`src/rtl/cacheline_arbiter.sv`:
```
// rtl/cacheline_arbiter.sv - I/D cacheline arbiter for one physical-memory port (optional ARB_ROUND_ROBIN_EN)
module cacheline_arbiter #(
    parameter int LINE_WIDTH = 256,
    parameter int ADDR_WIDTH = 32
) (
    input  logic                  clk,
    input  logic                  rst,
    input  logic                  i_read,
    input  logic [ADDR_WIDTH-1:0] i_address,
    output logic [LINE_WIDTH-1:0] i_rdata,
    output logic                  i_resp,
    input  logic                  d_read,
    input  logic                  d_write,
    input  logic [ADDR_WIDTH-1:0] d_address,
    input  logic [LINE_WIDTH-1:0] d_wdata,
    output logic [LINE_WIDTH-1:0] d_rdata,
    output logic                  d_resp,
    output logic                  pmem_read,
    output logic                  pmem_write,
    output logic [ADDR_WIDTH-1:0] pmem_address,
    output logic [LINE_WIDTH-1:0] pmem_wdata,
    input  logic [LINE_WIDTH-1:0] pmem_rdata,
    input  logic                  pmem_resp
);

    typedef enum logic [1:0] {
        IDLE    = 2'd0,
        SERVE_I = 2'd1,
        SERVE_D = 2'd2,
        RELEASE = 2'd3
    } state_t;

    state_t                  state, state_next;
    logic                    read_next, write_next;
    logic [ADDR_WIDTH-1:0]   address_next;
    logic [LINE_WIDTH-1:0]   wdata_next;
    logic                    i_req, d_req, grant_d;

`ifdef ARB_ROUND_ROBIN_EN
    // Set when the most recent grant went to the D-cache.
    logic                    last_d, last_d_next;
`endif

    // Both caches see the memory line at all times; only x_resp qualifies it.
    assign i_rdata = pmem_rdata;
    assign d_rdata = pmem_rdata;

    // Arbitration decision used only in IDLE.
    always_comb begin
        i_req = i_read;
        d_req = d_read | d_write;
`ifdef ARB_ROUND_ROBIN_EN
        grant_d = d_req && (!i_req || !last_d);
`else
        grant_d = d_req;
`endif
    end

    // Next-state, next-strobe and response logic.
    always_comb begin
        state_next   = state;
        read_next    = pmem_read;
        write_next   = pmem_write;
        address_next = pmem_address;
        wdata_next   = pmem_wdata;
        i_resp       = 1'b0;
        d_resp       = 1'b0;
`ifdef ARB_ROUND_ROBIN_EN
        last_d_next  = last_d;
`endif
        case (state)
            IDLE: begin
                if (grant_d) begin
                    state_next   = SERVE_D;
                    address_next = d_address;
                    // A simultaneous read and write is treated as the writeback.
                    if (d_write) begin
                        write_next = 1'b1;
                        wdata_next = d_wdata;
                    end else begin
                        read_next  = 1'b1;
                    end
`ifdef ARB_ROUND_ROBIN_EN
                    last_d_next = 1'b1;
`endif
                end else if (i_req) begin
                    state_next   = SERVE_I;
                    address_next = i_address;
                    read_next    = 1'b1;
`ifdef ARB_ROUND_ROBIN_EN
                    last_d_next = 1'b0;
`endif
                end
            end
            SERVE_I: begin
                if (pmem_resp) begin
                    i_resp     = 1'b1;
                    read_next  = 1'b0;
                    write_next = 1'b0;
                    state_next = RELEASE;
                end
            end
            SERVE_D: begin
                if (pmem_resp) begin
                    d_resp     = 1'b1;
                    read_next  = 1'b0;
                    write_next = 1'b0;
                    state_next = RELEASE;
                end
            end
            RELEASE: begin
                // One dead cycle so a requester's held request cannot be re-granted.
                state_next = IDLE;
            end
            default: begin
                state_next = IDLE;
                read_next  = 1'b0;
                write_next = 1'b0;
            end
        endcase
    end

    // State and registered memory-side outputs.
    always_ff @(posedge clk or posedge rst) begin
        if (rst) begin
            state        <= IDLE;
            pmem_read    <= 1'b0;
            pmem_write   <= 1'b0;
            pmem_address <= '0;
            pmem_wdata   <= '0;
`ifdef ARB_ROUND_ROBIN_EN
            last_d       <= 1'b0;
`endif
        end else begin
            state        <= state_next;
            pmem_read    <= read_next;
            pmem_write   <= write_next;
            pmem_address <= address_next;
            pmem_wdata   <= wdata_next;
`ifdef ARB_ROUND_ROBIN_EN
            last_d       <= last_d_next;
`endif
        end
    end

    // Flag a D-cache that requests read and write at once.
    always_ff @(posedge clk) begin
        assert (rst || !(d_read && d_write));
    end

endmodule

```
`config.mk`:
```
export PLATFORM = asap7
export DESIGN_NAME = cacheline_arbiter
export DESIGN_NICKNAME = d
export VERILOG_FILES = /design/src/rtl/cacheline_arbiter.sv
export SDC_FILE = /design/constraint.sdc
export NUM_CORES = 1
export LEC_CHECK = 0
export BUFFER_PORTS_ARGS = -buffer_cell BUFx2_ASAP7_75t_R
export CORE_AREA = 1 1 46.8 47
export CORNER = BC
export CTS_CLUSTER_SIZE = 20
export DETAILED_ROUTE_END_ITERATION = 12
export DIE_AREA = 0 0 47.8 48
export GPL_TIMING_DRIVEN = 1
export SETUP_SLACK_MARGIN = 30.0
export SYNTH_ARGS = -nofsm -noshare
export SYNTH_HDL_FRONTEND = slang
export SYNTH_SLANG_ARGS = --single-unit
```
`constraint.sdc`:
```
# times in ps, capacitances in fF
create_clock -name clk -period 760 [get_ports clk]
set_input_delay 0 -clock clk [delete_from_list [all_inputs] [get_ports clk]]
set_output_delay 0 -clock clk [all_outputs]
set_load 1 [all_outputs]
```
==> results by group, run 1 <==
Logic synthesis
  – Combinational family with the most area after synthesis: buffers and inverters
  – Compound-Gate Fraction of Synth Area: between 15 and 20%
  – Seq cells post-synth: 292
  – Post-synthesis adder-cell area fraction: 0%
  – Avg Synthesized Cell Area: 0.125 um^2
  – Synth unique cells: 18
  – Cell count after synthesis: 1833
  – Synthesized cell area: ~230 um^2
  – Sequential fraction of the synthesis area: approximately 48%
  – Warnings, synthesis: 1
  – XOR/XNOR share of the synthesized area: 0%
  – Simple-gate share of the synthesized area: 11.4%

Clocking
  – Worst-path clk slew: ~13 ps
  – CTS tree: built
  – Maximum root-to-sink buffer count: 3
  – CTS Sinks: 292
  – Root Buffer: BUFx16f
  – Cts bufs inserted: 20
  – Clk Latency, worst-skew pair: 68 ps
  – Htree depth: 1
  – Post-CTS Setup Inserts: 0

Critical path
  – WP data required: around 810 ps
  – R2R Path Start: state[1]
  – Worst R2R Path Depth: 5
  – Crit Path Category: reg2reg
  – Crit path max fanout: around 110
  – Setup slack, reg-to-reg: 377 ps
  – Startpoint types: flip-flop
  – R2r endpoint: pmem_wdata[222]
  – Crit end category: flip-flop
  – WP data arrival: ~430 ps

Floorplanning
  – I/O pin count: 1386
  – Die Y: about 48 um
  – Row Count: 170
  – Die W: around 48 um
  – Starting Density: between 10% and 20%
  – Core area: around 2100 um^2
  – Die Area: ~2300 um^2

Timing
  – Worst-case hold slack: -16.8 ps
  – Setup ws final: approximately 380 ps
  – Highest Clock Rate: about 2600 MHz
  – Actual slew at the worst max-slew pin: about 370 ps
  – Clock Skew: between 9 and 10 ps
  – Final Cycle Share: between 50 and 60%
  – Final min period: roughly 380 ps
  – Slew HR: -16.3%
  – Setup TNS: 0 ps
  – Final Max Slew Viols: 46
  – Final hold vios: roughly 160
  – Unrepaired setup endpoints after global routing: no
  – Setup violations, final: 0

Finish
  – Share of cells above drive strength 1: around 64%
  – Area Overhead vs Synth: 53.2%
  – Nets: around 4000
  – Antenna Cells: 0
  – # fillers: around 8200
  – Utilization after layout: 16.8%
  – Post-layout instance area: roughly 350 um^2
  – Finished Layout Cells: around 3800

Place
  – # port buffers: ~620
  – Area after DPL: between 200 and 300 um^2
  – HPWL Detailed: approximately 11 mm
  – Dpl cells: around 2600
  – Worst slack, placed: 449 ps
  – Placer Congestion: ~0.57

Job
  – Max Cap Viol: 0

Outcome
  – Outcome: finished with violations
  – Failing checks: hold timing, slew limit

Min path
  – Hold Crit Start: d_wdata[152]
  – Worst min path class: in2reg
  – Worst Hold Depth: 5
  – Hold endpoint: pmem_wdata[152]

Detailed routing
  – Routed vias/inst: approximately 6
  – Final wirelength: ~13 mm
  – Number of remaining DRC errors: 0
  – Initial detailed-routing violation count: between 300 and 400
  – Vias: 22700
  – DR pass1 iterations: 4
  – Antenna violation net count after detailed routing: 0
  – DR WL/cell: between 3 and 4 um

Power
  – P_leak: 185 nW
  – Pwr per Cell Area: 10500 nW/um^2
  – Worst vdd ir: ~3.1 mV
  – Final Power: between 3 and 4 mW

Global route
  – Vias in the first global route: about 18000
  – Global-route wire length before repair: about 16 mm
  – Largest net degree at the start of global routing: 110
  – GRT Total Usage: between 6 and 7%
  – Gr ovfl total: 0
[cells by family (layout without fill, tap and decap cells)]
logic type,Yosys count,in the layout
simple gates,297,297
other cells,1,292
buf+inv,886,2113
flops,292,292
compound gates,357,357
[registers in the layout, summed over array words and instances (netlist names)]
name / flops
pmem_address: 32
pmem_read: 1
pmem_write: 1
state: 2
pmem_wdata: 256
[cells in the mapped netlist (all sizes together)]
library cell,instances,area share [%]
INV,297,5.7
NAND2,258,9.8
OR3,35,1.3
AND2,1,0.038
OA211,1,0.051
AO32,1,0.051
AO21,35,1.3
DFFASRHQN,292,48
TIEHI,1,0.019
NAND3,1,0.13
NOR2,1,0.038
BUF,589,19
OA21,320,14
AND3,1,0.038
[how the worst max path moves through the flow]
stage / startpoint / endpoint / slack (ps)
finish: state[1] / pmem_wdata[222] / 377
global route: state[1] / pmem_wdata[202] / 385
CTS: state[1] / pmem_wdata[169] / 446
detailed placement: d_write / pmem_wdata[89] / 449
global placement: d_write / pmem_wdata[65] / 446
floorplan: rst / pmem_address[0] / 203
[cells in the final DEF, fill, tap and decap left out, drive strengths merged]
cell and count:
AND2 1, OR3 35, INV 301, OA21 320, NAND3 1, TIEHI 292
BUF 1810, AO32 1, AND3 1, NOR2 1, NAND2 258, CKINVDC 2
AO21 35, OA211 1, DFFASRHQN 292
[power breakdown]
group / internal (mW) / switching (mW) / leakage, nW / total, mW
registers: 1.01 / 0.209 / 36.2 / 1.22
clock network: 0.366 / 0.240 / 9.91 / 0.606
logic: 1.09 / 0.797 / 139 / 1.88
[cell type report]
class	count	area (um^2)	share of cell area (%)
inverter	297	13.0	3.70
clock inverter	6	0.991	0.282
multi-input combinational	654	62.2	17.7
sequential	292	111	31.4
clock buffer	25	9.13	2.59
tap	426	12.4	3.53
timing repair buffer	1785	131	37.2
tie	292	12.8	3.63
[timing repair]
item | 4_1_cts | 5_1_grt
hold endpoints to repair | 353 | 292
hold buffers | 525 | 630
setup endpoints to repair | 0 | 0
resized for setup | 0 | 0
[metal layers]
| layer | GRT usage (%) | routed length, um |
|---|---|---|
| M2 | 12.0 | 4220 |
| M3 | 9.59 | 4930 |
| M4 | 5.66 | 2530 |
| M5 | 2.66 | 1070 |
| M6 | 3.54 | 711 |
| M7 | 0.0956 | 26 |
[worst max-delay path, stage by stage (launching register included)]
cell         delay [ps]
DFFASRHQNx1          61
NAND3x2              49
BUFx6f               40
NAND2x1              44
OA21x2               21
BUFx2                14
(Power assumes the default switching activity.)
==> inputs of run 2 (changes only) <==
--- a/config.mk
+++ b/config.mk
@@ -5,12 +5,13 @@
 export SDC_FILE = /design/constraint.sdc
 export NUM_CORES = 1
 export LEC_CHECK = 0
+export ABC_AREA = 1
 export BUFFER_PORTS_ARGS = -buffer_cell BUFx2_ASAP7_75t_R
-export CORE_AREA = 1 1 46.8 47
+export CORE_AREA = 1 1 46.9 47.1
 export CORNER = BC
 export CTS_CLUSTER_SIZE = 20
 export DETAILED_ROUTE_END_ITERATION = 12
-export DIE_AREA = 0 0 47.8 48
+export DIE_AREA = 0 0 47.9 48.1
 export GPL_TIMING_DRIVEN = 1
 export SETUP_SLACK_MARGIN = 30.0
 export SYNTH_ARGS = -nofsm -noshare
==> constraint.sdc (replaced) <==
# times in ps, capacitances in fF
create_clock -name clk -period 380 [get_ports clk]
set_input_delay 0 -clock clk [delete_from_list [all_inputs] [get_ports clk]]
set_output_delay 0 -clock clk [all_outputs]
set_load 1 [all_outputs]
==> run 2 against run 1 <==
The run ends with hold timing unresolved. Routed wire length shrank 1.6%. Register-to-register slack lost 300 ps. Critical path type unchanged. Sequential cell count is the same. Largest cell class unchanged. Cell area grew 1.3%. Clock power grew 120%. Fmax grew 28%. Sequential share of layout area shrank 0.39 points. Synthesized cell count grew 3.3%. Largest power group unchanged. Clock skew shrank 1.5 ps.
==> results by group, run 2 <==
Outcome
  – Outcome: finished with violations
  – Failing checks: hold timing

Finish
  – Share of cells above drive strength 1: 54.5% (-9.4 points)
  – Commonest cells after routing, fill and taps aside: BUFx2, INVx1, DFFASRHQNx1, TIEHIx1, AO21x1
  – Max reg flops: 256 (unchanged)
  – Finished Layout Cells: 3865 (+2.3%)
  – FF/Latch Area: 111 um^2 (unchanged)
  – # fillers: 8419 (+2.5%)
  – Top Registers: pmem_wdata (256), pmem_address (32), state (2)
  – Nets: 4011 (+2.2%)
  – Biggest register: pmem_wdata
  – Area Overhead vs Synth: 54.6%
  – Antenna Cells: 0 (unchanged)
  – Area of the multi-input gates: 59.1 um^2 (-5.0%)
  – Commonest non-fill, non-tap cell in the layout: BUFx2

Clocking
  – Cts bufs inserted: 22 (+10%)
  – Root Buffer: BUFx16f
  – Clk Latency, worst-skew pair: 67 ps (about the same)
  – Htree depth: 1 (unchanged)
  – CTS Sinks: 292 (unchanged)
  – Worst-path clk slew: 13 ps (about the same)
  – Post-CTS Setup Inserts: 0 (unchanged)
  – Maximum root-to-sink buffer count: 3 (unchanged)
  – CTS tree: built

Floorplanning
  – Die Y: 48.1 um (+0.21%)
  – Starting Density: 11.0% (+0.012 points)
  – Row Count: 170 (unchanged)
  – Die W: 47.9 um (+0.21%)
  – Die Area: 2300 um^2 (+0.42%)
  – I/O pin count: 1386 (unchanged)
  – Core area: 2100 um^2 (+0.24%)

Detailed routing
  – Routed vias/inst: 5.95 (-1.1%)
  – Antenna violation net count after detailed routing: 0 (unchanged)
  – Initial detailed-routing violation count: 415 (+14%)
  – Number of remaining DRC errors: 0 (unchanged)
  – DR WL/cell: 3.43 um (-3.9%)
  – Final wirelength: 13.3 mm (-1.6%)
  – Vias: 23000 (+1.2%)
  – DR pass1 iterations: 4 (unchanged)

Logic synthesis
  – Cell count after synthesis: 1893 (+3.3%)
  – Top_reg_cell synth: DFFASRHQNx1
  – Seq cells post-synth: 292 (unchanged)
  – Warnings, synthesis: 1 (unchanged)
  – Sequential fraction of the synthesis area: 48.0% (-0.16 points)
  – Avg Synthesized Cell Area: 0.122 um^2 (-2.8%)
  – Synthesized cell area: 231 um^2 (+0.34%)
  – Ys async rst share: 100% (unchanged)
  – Top-count cell post-synth: BUFx2
  – Leading area contributor after synthesis: DFFASRHQNx1
  – Synth unique cells: 18 (unchanged)
  – Post-synth top area share: 48.0% (-0.16 points)
  – Synth top cells by count: BUFx2, INVx1, DFFASRHQNx1
  – Main area contributors after synthesis: DFFASRHQNx1, BUFx2, AO21x1

Power
  – Sw Share: 34.8% (+1.2 points)
  – Worst vdd ir: 5.56 mV (+80%)
  – Final Power: 7.21 mW (+95%)
  – Comb power frac: 52.2% (+1.4 points)
  – P_int: 4.70 mW (+91%)
  – Net Switching: 2.51 mW (+100%)
  – Clock power share: 18.5% (+2.2 points)
  – Sequential share of power: 29.3% (-3.6 points)
  – Pwr per Cell Area: 20200 nW/um^2 (+92%)
  – P_leak: 174 nW (-5.9%)

Critical path
  – Crit end category: flip-flop
  – WP data arrival: 351 ps (-81 ps)
  – Crit path max fanout: 43 (-61%)
  – Crit Path Category: reg2reg
  – Startpoint types: flip-flop
  – WP data required: 432 ps (-377 ps)

Global route
  – GRT Total Usage: 6.36% (+0.016 points)
  – Vias in the first global route: 18200 (+1.4%)
  – Global-route wire length before repair: 16.2 mm (+0.55%)
  – Gr ovfl total: 0 (unchanged)
  – Largest net degree at the start of global routing: 74 (-33%)

Timing
  – Final hold vios: 48 (-70%)
  – Final min period: 299 ps (-84.1 ps)
  – Setup TNS: 0 ps (unchanged)
  – Clock Skew: 8.37 ps (-1.51 ps)
  – Actual slew at the worst max-slew pin: 243 ps (-129 ps)
  – Slew HR: 24.0% (+40 points)
  – Setup ws final: 81.2 ps (-296 ps)
  – Final Max Slew Viols: 0 (-100%)
  – Unrepaired setup endpoints after global routing: no
  – Highest Clock Rate: 3350 MHz (+28%)
  – Worst-case hold slack: -38.5 ps (-21.7 ps)
  – Setup violations, final: 0 (unchanged)
  – Final Cycle Share: 78.6% (+28 points)

Place
  – Worst slack, placed: 102 ps (-347 ps)
  – Dpl cells: 2645 (+2.1%)
  – Placer Congestion: 0.575 (+0.84%)
  – # port buffers: 617 (unchanged)
  – HPWL Detailed: 10.6 mm (-0.53%)

Min path
  – Worst min path class: in2reg

Job
  – Max Cap Viol: 0 (unchanged)
-- run 2: layout make-up --
class	count	share of cell area, %
timing repair buffer	1833	37.7
sequential	292	31.0
clock inverter	9	0.716
clock buffer	25	2.81
multi-input combinational	660	16.6
tap	426	3.48
inverter	328	4.06
tie	292	3.58
-- run 2: critical path: stages (launching register included) --
cell and delay (ps):
DFFASRHQNx1 62, NAND2x2 24, INVx5 15, NAND2x2 55, BUFx3 48, AO21x1 23
BUFx2 13
-- run 2: worst paths after layout --
kind	startpoint	to	slack [ps]	cells after the start
min	d_wdata[49]	pmem_wdata[49]	-38	3
max	state[1]	pmem_wdata[92]	81	6
max in group asynchronous	rst	pmem_address[26]	327	6
min reg2reg	pmem_write	pmem_write	40	1
min in group asynchronous	rst	pmem_wdata[205]	7	6
max reg2reg	state[1]	pmem_wdata[92]	81	6
-- run 2: layer usage --
layer	GRT usage, %	routed length (um)	up-vias
M7	0.0263	8	-
M6	2.02	415	20
M5	4.36	1310	404
M4	6.23	2580	857
M3	9.61	5090	1901
M2	10.9	3870	11700
M1	-	-	8116
-- run 2: power by group through the flow --
| stage | clock network [mW] | registers (mW) | logic, mW |
|---|---|---|---|
| after CTS | 1.36 | 2.11 | 3.27 |
| after global routing | 1.40 | 2.13 | 4.01 |
| final | 1.34 | 2.11 | 3.76 |
| after global placement | 0 | 2.13 | 2.79 |
| after detailed placement | 0 | 2.13 | 2.81 |
| after floorplan | 0 | 2.12 | 1.82 |
-- run 2: stage by stage --
stage          utilization, %  cell area (um^2)
2_1_floorplan               -               243
3_3_place_gp             12.2               257
4_1_cts                  14.7               309
3_5_place_dp             12.2               257
5_1_grt                  16.9               357
6_report                 16.9               357
-- run 2: repair_timing --
action / 4_1_cts / 5_1_grt
gates resized for setup: 0 / 0
endpoints found under the hold margin: 487 / 340
hold buffers: 539 / 647
-- run 2: kinds of logic (layout without fill, tap and decap cells) --
family / count (synthesis) / count (layout) / share of synthesized area [%]
simple gates: 330 / 330 / 12.6
buf+inv: 940 / 2195 / 26.4
fa+ha+maj: 1 / 1 / 0.0569
flops: 292 / 292 / 48.0
compound gates: 329 / 329 / 13.0
other cells: 1 / 292 / 0.0190
